$ cat src/rtl/nbit_adder.sv
// Registered N-bit unsigned adder: an explicit ripple chain of full-adder
// cells feeding output registers, with a carry-out flag and a valid strobe.

module nbit_adder_fa (
  input  logic a,
  input  logic b,
  input  logic ci,
  output logic s,
  output logic co
);
  assign s  = a ^ b ^ ci;
  assign co = (a & b) | (a & ci) | (b & ci);
endmodule

module nbit_adder #(
  parameter int N = 32
) (
  input  logic         clk,
  input  logic         rst_n,
  input  logic         in_valid,
  input  logic [N-1:0] A,
  input  logic [N-1:0] B,
  output logic [N-1:0] out,
  output logic         carry,
  output logic         out_valid
);
  // Handshake: in_valid=1 at an edge captures A+B; out_valid is high for
  // exactly the following cycle. There is no ready: the consumer must take it.

  logic [N:0]   c;
  logic [N-1:0] s;

  assign c[0] = 1'b0;

  for (genvar i = 0; i < N; i++) begin : g_chain
    nbit_adder_fa u_fa (
      .a  (A[i]),
      .b  (B[i]),
      .ci (c[i]),
      .s  (s[i]),
      .co (c[i+1])
    );
  end

  // Result registers hold their value while idle; only the strobe drops.
  always_ff @(posedge clk) begin
    if (!rst_n) begin
      out       <= '0;
      carry     <= 1'b0;
      out_valid <= 1'b0;
    end else begin
      out_valid <= in_valid;
      if (in_valid) begin
        out   <= s;
        carry <= c[N];
      end
    end
  end

endmodule

$ cat config.mk
export PLATFORM = ihp-sg13g2
export DESIGN_NAME = nbit_adder
export DESIGN_NICKNAME = d
export VERILOG_FILES = /design/src/rtl/nbit_adder.sv
export SDC_FILE = /design/constraint.sdc
export NUM_CORES = 1
export LEC_CHECK = 0
export BUFFER_PORTS_ARGS = -buffer_cell sg13g2_buf_2
export CAP_MARGIN = 15
export CELL_PAD_IN_SITES_DETAIL_PLACEMENT = 0
export CELL_PAD_IN_SITES_GLOBAL_PLACEMENT = 1
export CORE_UTILIZATION = 44
export DETAILED_ROUTE_END_ITERATION = 10
export PLACE_DENSITY_LB_ADDON = 0.12
export SLEW_MARGIN = 15
export SYNTH_ARGS = -nofsm -noshare
export SYNTH_HDL_FRONTEND = slang
export SYNTH_SLANG_ARGS = --single-unit
export TNS_END_PERCENT = 1
$ cat constraint.sdc
create_clock -name clk -period 4.7 [get_ports clk]
set_clock_uncertainty 0.15 [all_clocks]
set_input_delay 0.47 -clock clk [delete_from_list [all_inputs] [get_ports clk]]
set_output_delay 0.47 -clock clk [all_outputs]
set_load 0.01 [all_outputs]
# Word-level counts from Yosys, hierarchy flattened
# Cells that the tools add are included.
# word_totals
register_bits,34
latch_bits,0
ram_bits,0
mem_bits_ro,0
in_bits,67
output_inout_bits,34
wordCells,222
mem_count,0
# classes
add_sub_neg,0
multipliers,0
n_div,0
magnitude_cmp,0
eq_ne,0
n_shift,0
muxes,0
n_bitwise,219
n_reduce_logical,0
# op_table
operator,count
1-bit AND,94
1-bit bitwise XOR,63
1-bit bitwise OR,62

# Depth between registers and ports, before layout
# Gate-level depths: netlist of run 1.
# depth
word_depth,94
depth_mapped,16
ltp_nobuf,14

# Modules after synthesis
# Synthesis of run 1 repeated with hierarchy kept, for this count alone.
# unflattened
cells_unflattened,271
hier_area_um2,4492.5
# modules_own_cells
mod,n_inst,cells_per_inst,area_per_inst_um2,seq_area_each_um2
nbit_adder,1,111,2808.7,1665.6
nbit_adder_fa,32,5,52.6,0.0

# Worst setup path after synthesis of run 1
# No wires, ideal clock.
# synth_timing
kind,in2reg
startpoint,input A[2]
endpoint,register out[31]
setup_ns,0.128
arrival_ns,2.463
setup_slack_ns,1.959
cell_stages,16
n_path_buf,2
path_cell_list,or2_1 -> buf_1 -> and2_1 -> a221oi_1 -> a21oi_1 -> or2_1 -> a221oi_1 -> or3_1 -> buf_2 -> a21oi_2 -> a21o_1 -> a221oi_1 -> nor3_1 -> nor3_2 -> mux2_1 -> o21ai_1
# synth_via
elab_chain_cells,88
elab_cells_between_ends,117
# synth_lines
item,line,text
"start, declared",21,"input logic [N-1:0] A,"
1-bit AND,12,assign co = (a & b) | (a & ci) | (b & ci);
1-bit bitwise OR (*) (2 in series),12,
1-bit AND,12,
1-bit bitwise OR,12,
1-bit bitwise OR (*),12,
1-bit AND,12,
1-bit bitwise OR,12,
1-bit bitwise OR (*),12,
[... 71 more ...],--,
1-bit bitwise OR (*),12,
1-bit AND,12,
1-bit bitwise OR,12,
1-bit bitwise OR (*),12,
1-bit AND,12,
1-bit bitwise OR,12,
1-bit bitwise OR (*),12,
1-bit bitwise XOR (*),11,assign s = a ^ b ^ ci;
"end signal, assigned",54,out <= s;
"end, declared",23,"output logic [N-1:0] out,"
# Mark *: on every way between the ends. The rest lies on a longest branch, timed or not.
# A chain may end at the register's enable or synchronous reset.

# Worst setup path in the final report of run 1
# layout_timing
startpoint,input A[1]
endpoint,register out[31]
# layout_via
elab_chain_cells,91
elab_cells_between_ends,121
# layout_lines
item,line
1-bit AND,12
1-bit bitwise OR (*) (2 in series),12
1-bit AND,12
1-bit bitwise OR,12
1-bit bitwise OR (*),12
1-bit AND,12
1-bit bitwise OR,12
1-bit bitwise OR (*),12
[... 74 more ...],--
1-bit bitwise OR (*),12
1-bit AND,12
1-bit bitwise OR,12
1-bit bitwise OR (*),12
1-bit AND,12
1-bit bitwise OR,12
1-bit bitwise OR (*),12
1-bit bitwise XOR (*),11
# Marked as above.

==> results.cfg, run 1 <==
[clock_network]
cts_resized = 0
cts_setup_buffers = 0
clk_pin_slew_worst_paths_ns = 0.04
cts_root_buf = buf_4
clkSinkCount = 34
clk_path_buf_depth = 2
cts_hold_buf = 0
cts_tree = built
cts_buffers = 9
worstSkewPairLatency_ns = 0.22
htree_levels = 3

[critical_path]
cp_data_arrival_time_ns = 2.82
critPathLaunchType = primary input
critPathTopFamily = compound AO/OA/AOI/OAI gates
crit_type = primary input to register
crit_required_ns = 4.65
crit_buf_inv = 1
crit-reg2reg-launch = out[14]
max_stage_delay_ns = 0.33
cp-startpoint = A[1]
cp_common_cell = a221oi_1
crit_chain = buf_2 > a22oi_1 > o21ai_1 > a221oi_1 > a21oi_1 > or2_1 > a221oi_1 > or3_1 > a21oi_2 > a21o_1 > a221oi_1 > nor3_1 > nor3_2 > mux2_1 > o21ai_1
path_max_fanout = 6
cpMaxStageDelayCell = a221oi_1
cp-end-kind = register

[synth]
yosysSeqAreaShare_pct = 29.02
synth_top_area_cell = dfrbpq_1
syn_inst = 456
synth_mux_area_share_pct = 0.3162
synth_xor_area_share_pct = 14.67
yosysUniqueCellTypes = 30
synth-simple-area-share_pct = 28.74
synth.avg_cell_area_sq_um = 12.59
synth_comb_area_leader = simple AND/OR/NAND/NOR gates
synthTopCellsByArea = dfrbpq_1 (29%), xnor2_1 (10%), nand2_1 (8.9%), a21oi_1 (7.9%), nor2_1 (6.3%)
yosys_warnings = 1
ys_ff_latch = 34
synth_compound_area_share_pct = 22.06
yosysTopAreaCellShare_pct = 29.02
synthFlopType = dfrbpq_1
syn_area_sq_um = 5739

[run]
cap_violations = 0

[floorplanning]
well_tap_count = 0
dieWidth_um = 149.2
io_pins = 101
die_h_um = 149.2
initial_core_util_pct = 46.02
core_region_area_sq_um = 12470
dieArea_sq_um = 22260
num_rows = 29

[routing]
wirelength_mm = 13.12
drt_pass1_iterations = 4
route.detailed.drc = 0
ant_nets = 0
drt-vias-per-instance = 5.582
drt_iter0_markers = 214
vias = 3299
wl_per_cell_um = 22.20

[cells_and_area]
diodes = 0
final_cell_mix = buf_2 (100), nand2_1 (70), nor2_1 (50), a21oi_1 (50), xnor2_1 (41)
nNetsFinal = 654
area_growth_pct = 21.15
drive_gt1_share_pct = 19.63
final_common_cell = buf_2

[power]
p_leak_uw = 0.3654
ir_worst_vdd_uv = 4364
power.density_nw_per_um2 = 116.7

[hold_path]
hp-class = register to register
worstHoldStart = out[31]

[global_route]
grt_max_degree = 9
grt_util_metal3_pct = 13.55
use_metal4_pct = 0
antenna_found_initial = 0
grt_pass1_wl_mm = 21.14
grt_util_metal2_pct = 19.85
first_global_vias = 3492
gr-max-usage-layer = Metal2
grt_usage_pct = 8.184
grt_overflow = 0

[timing]
rsz0062_at_grt = false
tightest_slew_ns = 0.3173
worst_slack_ns = 1.826
finalHoldViolCount = 0
finalCriticalPeriod_ns = 2.874
period_share_pct = 61.15
setup_viol = 0
slew_violations = 0
drv_fanout = 0
slew_headroom_pct = 87.35
setup_tns_ns = 0
fmax_ghz = 0.3480

[outcome]
status = finished clean

[placement]
gp_congestion = 0.5069
preCtsSetupSlack_ns = 1.631
dp_hpwl_mm = 11.04
io_buffer_count = 100
## final timing paths
path         endpoint  slack (ns)  cells past startpoint
max           out[31]        1.83                     15
min           out[31]        0.15                      2
max reg2reg   out[14]        4.02                      3
min reg2reg   out[31]        0.15                      2
## cells by family (layout without fill, tap and decap cells)
logic type,after synthesis,after routing
AOI/OAI and AO/OA,121,121
xor gates and xnor gates,58,58
buffers and inverters,44,146
DFF,34,34
muxes,1,1
other,1,34
and+or+nand+nor,197,197
## stage by stage
step	instance area, sq um	power [uW]	std cells	utilization, %	hold WS, ns
floorplan	5978	582.0	489	-	0.1538
global placement	6789	657.1	576	54.44	0.1385
detailed placement	6789	661.2	576	54.44	0.1420
CTS	6953	818.1	591	55.75	0.1557
global route	6953	859.7	591	55.75	0.1769
finish	6953	811.1	591	55.75	0.1528
## worst reg2reg max path: stages, from the launching register on
cell and delay (ns):
dfrbpq_1 0.21, nor2b_1 0.11, a21oi_1 0.04, nor2_1 0.05
## synthesized netlist by cell type (7+ instances only)
library cell  number
a21o_1            14
a21oi_1           50
a221oi_1          15
a22oi_1            8
and2_1             8
buf_1             26
dfrbpq_1          34
inv_1             17
nand2_1           70
nand3_1           10
nor2_1            50
nor2b_1           12
nor3_1            14
o21ai_1           30
or2_1              7
xnor2_1           41
xor2_1            17
## power by group
group          switching [uW]  internal [uW]  total (uW)
Sequential               9.07            426         435
Combinational             122           99.3         222
Clock                    80.4           74.1         155
## final cells by class
cell class              count  area (sq um)
clock inverters             6         32.66
multi-input cells         377          3776
tie cells                  34         246.8
repair buffers            114          1009
inverters                  17         92.53
flip-flops and latches     34          1666
fillers                   775          5518
clock buffers               9         130.6
## routing by layer
metal / routed length (um) / share of wire, %
Metal4: 185 / 1.4
Metal3: 6081 / 46
Metal2: 6855 / 52
Metal5: 0 / 0
## flip-flops by register name, summed over array words and instances, names as in the netlist
name / flops
out: 32
out_valid: 1
carry: 1
No activity file was read; power rests on OpenSTA's default activity.
==> run 2: changes to the inputs <==
--- a/config.mk
+++ b/config.mk
@@ -9,7 +9,7 @@
 export CAP_MARGIN = 15
 export CELL_PAD_IN_SITES_DETAIL_PLACEMENT = 0
 export CELL_PAD_IN_SITES_GLOBAL_PLACEMENT = 1
-export CORE_UTILIZATION = 44
+export CORE_UTILIZATION = 37
 export DETAILED_ROUTE_END_ITERATION = 10
 export PLACE_DENSITY_LB_ADDON = 0.12
 export SLEW_MARGIN = 15
==> constraint.sdc (replaced) <==
create_clock -name clk -period 2.53 [get_ports clk]
set_clock_uncertainty 0.15 [all_clocks]
set_input_delay 0.253 -clock clk [delete_from_list [all_inputs] [get_ports clk]]
set_output_delay 0.253 -clock clk [all_outputs]
set_load 0.01 [all_outputs]
==> run 2 against run 1 <==
Net effect: total power increased by 87%; final cell count increased by 5.8%; via count increased by 3.1%; worst hold slack got worse by 0.081 ns; setup slack got worse by 1.7 ns; critical path depth increased by 1; count of clock-buffer cells in the layout unchanged; non-clock buffer count increased by 34; clock power increased by 84%; core utilization decreased by 7.7 points; critical endpoint unchanged; largest power group unchanged.
==> results.cfg, run 2 (synthesis gave the netlist of run 1 again) <==
[clock_network]
cts_tree = built
cts_root_buf = buf_4
cts_buffers = 9
htree_levels = 3
clk_pin_slew_worst_paths_ns = 0.04
cts_hold_buf = 0
cts_setup_buffers = 0
clkSinkCount = 34
worstSkewPairLatency_ns = 0.22
clk_path_buf_depth = 2
cts_resized = 0

[timing]
drv_fanout = 0
period_share_pct = 93.30
slew_violations = 0
slew_headroom_pct = 89.58
tightest_slew_ns = 0.2612
fmax_ghz = 0.4236
rsz0062_at_grt = true
setup_viol = 0
finalHoldViolCount = 0
finalCriticalPeriod_ns = 2.361
setup_tns_ns = 0

[cells_and_area]
nFillCells = 956
largestRegisters = out x32, carry x1, out_valid x1
final_cell_mix = buf_2 (103), nand2_1 (70), nor2_1 (50), a21oi_1 (50), buf_1 (45)
drive_gt1_share_pct = 19.04
area_growth_pct = 25.55
final_design_area_no_fill_sq_um = 7205
fin_util_pct = 48.10
nNetsFinal = 688
final_common_cell = buf_2
largest_reg_flops = 32
top_register = out
diodes = 0
fin_cells = 625

[routing]
drt-vias-per-instance = 5.442
wl_per_cell_um = 21.27
drt_iter0_markers = 199
route.detailed.drc = 0
ant_nets = 0
drt_pass1_iterations = 4
wirelength_mm = 13.29
vias = 3401

[placement]
placed_area_sq_um = 7033
gp_congestion = 0.5157
dp_hpwl_mm = 11.38
dp.cells = 609
io_buffer_count = 100

[power]
p_switching_uw = 393.5
power.internal_uw = 1127
comb_power_share_pct = 28.1
swShare_pct = 25.87
power.density_nw_per_um2 = 211.1
power_frac_clock_pct = 18.8
power_uw = 1521
p_leak_uw = 0.5118
p_seq_share_pct = 53.1
ir_worst_vdd_uv = 2364

[hold_path]
hold_depth = 3
hp-class = primary input to register
worstHoldStart = rst_n
whs_endpoint = carry

[critical_path]
r2r_end = out[21]
cp_common_cell = a221oi_1
crit_required_ns = 2.48
reg2regPathDepth = 3
crit_type = primary input to register
cp_data_arrival_time_ns = 2.31
critPathLaunchType = primary input
crit-reg2reg-launch = out[21]
max_stage_delay_ns = 0.23
path_max_fanout = 5
crit_chain = buf_2 > a22oi_1 > o21ai_1 > a221oi_1 > buf_2 > a21oi_1 > or2_1 > a221oi_1 > or3_1 > a21oi_2 > a21o_1 > a221oi_1 > nor3_1 > nor3_2 > mux2_1 > o21ai_1
crit_buf_inv = 2
critPathTopFamily = compound AO/OA/AOI/OAI gates
r2r_setup_slack_ns = 1.83
cp-end-kind = register
cpMaxStageDelayCell = a221oi_1

[run]
cap_violations = 0

[floorplanning]
dieWidth_um = 159.5
dieArea_sq_um = 25450
initial_core_util_pct = 38.31
core_region_area_sq_um = 14980
well_tap_count = 0
io_pins = 101
die_h_um = 159.5
num_rows = 32

[global_route]
grt_overflow = 0
grt_usage_pct = 7.214
first_global_vias = 3439
grt_pass1_wl_mm = 21.51
grt_max_degree = 9
antenna_found_initial = 0

[outcome]
status = finished clean
run 2: power groups by stage:
| stage | clock network, uW | registers [uW] | logic, uW |
|---|---|---|---|
| 2_1_floorplan | 0 | 824 | 257 |
| 3_3_place_gp | 0 | 816 | 427 |
| 3_5_place_dp | 0 | 817 | 429 |
| 4_1_cts | 296 | 809 | 430 |
| 5_1_grt | 325 | 811 | 482 |
| 6_report | 285 | 808 | 428 |
run 2: worst max-delay path by stage:
stage | slack [ns] | cells after the start | end | from
floorplan | 0.006 | 16 | out[31] | A[2]
global placement | -0.10 | 15 | out[28] | B[0]
detailed placement | -0.09 | 15 | out[28] | B[0]
CTS | 0.14 | 15 | out[28] | B[0]
global route | -0.02 | 18 | out[23] | B[0]
finish | 0.17 | 16 | out[31] | B[0]
run 2: metal layers:
| layer | track usage [%] | wire (um) | up-vias | part of all wire [%] |
|---|---|---|---|---|
| Metal2 | 17.75 | 7186 | 1496 | 54 |
| Metal3 | 11.79 | 5996 | 29 | 45 |
| Metal4 | 0 | 104 | 2 | 0.78 |
| Metal5 | 0 | 4 | - | 0.030 |
| Metal1 | - | - | 1874 | - |
run 2: worst register-to-register path: stages (launching register included):
cell,delay (ns)
dfrbpq_1,0.20
nor2b_1,0.11
a21oi_1,0.04
nor2_1,0.08
run 2: final cells by class:
| cell class | count | area, sq um | area share, % |
|---|---|---|---|
| Inverter | 17 | 92.53 | 1.284 |
| Clock inverter | 6 | 32.66 | 0.4533 |
| Tie cell | 34 | 246.8 | 3.425 |
| Multi-Input combinational cell | 377 | 3776 | 52.40 |
| Clock buffer | 9 | 130.6 | 1.813 |
| Timing Repair Buffer | 148 | 1261 | 17.50 |
| Sequential cell | 34 | 1666 | 23.12 |
run 2: per-stage QoR:
step                      worst slack, ns  hold slack, ns
after global routing             -0.02054         0.04988
final                              0.1695         0.07222
after detailed placement         -0.09375          0.1424
after global placement            -0.1028          0.1392
after CTS                          0.1366         0.05591
after floorplan                  0.005858          0.1538
==> run 3: changes to the inputs <==
--- a/config.mk
+++ b/config.mk
@@ -9,6 +9,7 @@
 export CAP_MARGIN = 15
 export CELL_PAD_IN_SITES_DETAIL_PLACEMENT = 0
 export CELL_PAD_IN_SITES_GLOBAL_PLACEMENT = 1
+export CORE_ASPECT_RATIO = 0.6
 export CORE_UTILIZATION = 37
 export DETAILED_ROUTE_END_ITERATION = 10
 export PLACE_DENSITY_LB_ADDON = 0.12
==> run 3 against run 2 <==
Net effect: routed wire length is 11% higher; total power grew 13%; final area is 7.2% higher; via count grew 5.6%; non-clock buffer count is 35 higher; register-to-register slack gained 0.02 ns; sequential power hardly changed; flip-flop and latch count did not move; fmax fell by 4.1%; sequential share of layout area fell by 1.5 points; die area is 1.1% higher; largest cell class unchanged.
==> results.cfg, run 3 (synthesis gave the netlist of run 1 again) <==
[power]
comb_power_share_pct = 27.3
swShare_pct = 25.48
power_frac_clock_pct = 25.7
power.density_nw_per_um2 = 223.1
p_leak_uw = 0.4908
ir_worst_vdd_uv = 2089
p_switching_uw = 439.0
power_uw = 1723
power.internal_uw = 1284
p_seq_share_pct = 47.0

[routing]
route.detailed.drc = 0
wirelength_mm = 14.75
drt_pass1_iterations = 5
ant_nets = 0
wl_per_cell_um = 22.34
drt-vias-per-instance = 5.444
vias = 3593
drt_iter0_markers = 179

[timing]
slew_violations = 0
holdWs_ns = 0.1145
slew_headroom_pct = 89.94
rsz0062_at_grt = true
drv_fanout = 0
finalHoldViolCount = 0
period_share_pct = 97.32
setup_viol = 0
tightest_slew_ns = 0.2522
fmax_ghz = 0.4062
setup_tns_ns = 0
finalCriticalPeriod_ns = 2.462

[critical_path]
crit_type = primary input to register
critPathLaunchType = primary input
cp_data_arrival_time_ns = 2.36
cp-end-kind = register
crit_required_ns = 2.43
r2r_setup_slack_ns = 1.85
path_max_fanout = 4

[cells_and_area]
nNetsFinal = 723
largestRegisters = out x32, carry x1, out_valid x1
area_growth_pct = 34.56
diodes = 0
fin_util_pct = 50.97
top_register = out
final_common_cell = buf_2
final_design_area_no_fill_sq_um = 7722
drive_gt1_share_pct = 20.61
largest_reg_flops = 32
final_cell_mix = buf_2 (104), buf_1 (75), nand2_1 (68)

[floorplanning]
core_region_area_sq_um = 15150
dieWidth_um = 195.8
io_pins = 101
well_tap_count = 0
num_rows = 25
die_h_um = 131.5
initial_core_util_pct = 37.88
dieArea_sq_um = 25740

[placement]
dp_hpwl_mm = 12.32
io_buffer_count = 100
placed_area_sq_um = 7200
gp_congestion = 0.5321

[outcome]
status = finished clean

[global_route]
grt_pass1_wl_mm = 22.60
first_global_vias = 3756
grt_overflow = 0
antenna_found_initial = 0
grt_usage_pct = 7.630
grt_max_degree = 9

[clock_network]
clk_path_buf_depth = 2
cts_root_buf = buf_8
cts_buffers = 9
htree_levels = 3
worstSkewPairLatency_ns = 0.17
clk_pin_slew_worst_paths_ns = 0.03
cts_hold_buf = 0
cts_tree = built
clkSinkCount = 34

[hold_path]
hp-class = primary input to register

[run]
cap_violations = 0
## run 3: path summary, 6_finish.rpt
check                              from      end  cells after the start
worst max-delay path               B[0]  out[28]                     20
worst min-delay path              rst_n    carry                      3
worst max register to register   out[6]   out[6]                      3
worst min register to register  out[12]  out[12]                      2
## run 3: power by group through the flow
| stage | Clock [uW] | Sequential, uW | Combinational (uW) |
|---|---|---|---|
| 3_5_place_dp | 0 | 816 | 445 |
| 2_1_floorplan | 0 | 824 | 257 |
| 5_1_grt | 484 | 813 | 526 |
| 4_1_cts | 459 | 810 | 448 |
| 6_report | 443 | 809 | 471 |
| 3_3_place_gp | 0 | 814 | 441 |
## run 3: routing by layer
| metal | track usage (%) | vias to the layer above | routed length [um] |
|---|---|---|---|
| Metal5 | 0 | - | 0 |
| Metal4 | 0 | 0 | 244 |
| Metal3 | 14.68 | 54 | 7652 |
| Metal2 | 15.86 | 1595 | 6849 |
| Metal1 | - | 1944 | - |
## run 3: worst max-delay path: stages
cell	delay, ns
buf_16	0.05
a22oi_1	0.08
o21ai_1	0.21
buf_1	0.12
a21oi_1	0.05
a221oi_1	0.09
buf_2	0.12
o21ai_1	0.07
or4_1	0.26
a21o_1	0.16
a21oi_2	0.07
buf_2	0.09
nand2_1	0.06
a221oi_1	0.16
buf_2	0.13
a21oi_2	0.07
buf_1	0.08
nor3_2	0.09
nand3b_1	0.08
a21oi_1	0.06
## run 3: area by class of cell
cell class / instances / area (sq um)
Sequential cell: 34 / 1666
Multi-Input combinational cell: 377 / 3847
Fill cell: 975 / 7428
Timing Repair Buffer: 183 / 1626
Tie cell: 34 / 246.8
Inverter: 17 / 92.53
Clock buffer: 9 / 212.3
Clock inverter: 6 / 32.66
## run 3: repair_timing
| action | 4_1_cts | 5_1_grt |
|---|---|---|
| setup buffers | 0 | 13 |
| setup endpoints to repair | 0 | 10 |
| gates resized for setup | 0 | 21 |
## run 3: per-stage QoR
stage | cells | worst slack, ns
after floorplan | 489 | 0.005858
after global placement | 632 | -0.01026
after detailed placement | 632 | -0.1308
after CTS | 647 | 0.03204
after global routing | 660 | -0.1088
final | 660 | 0.06788
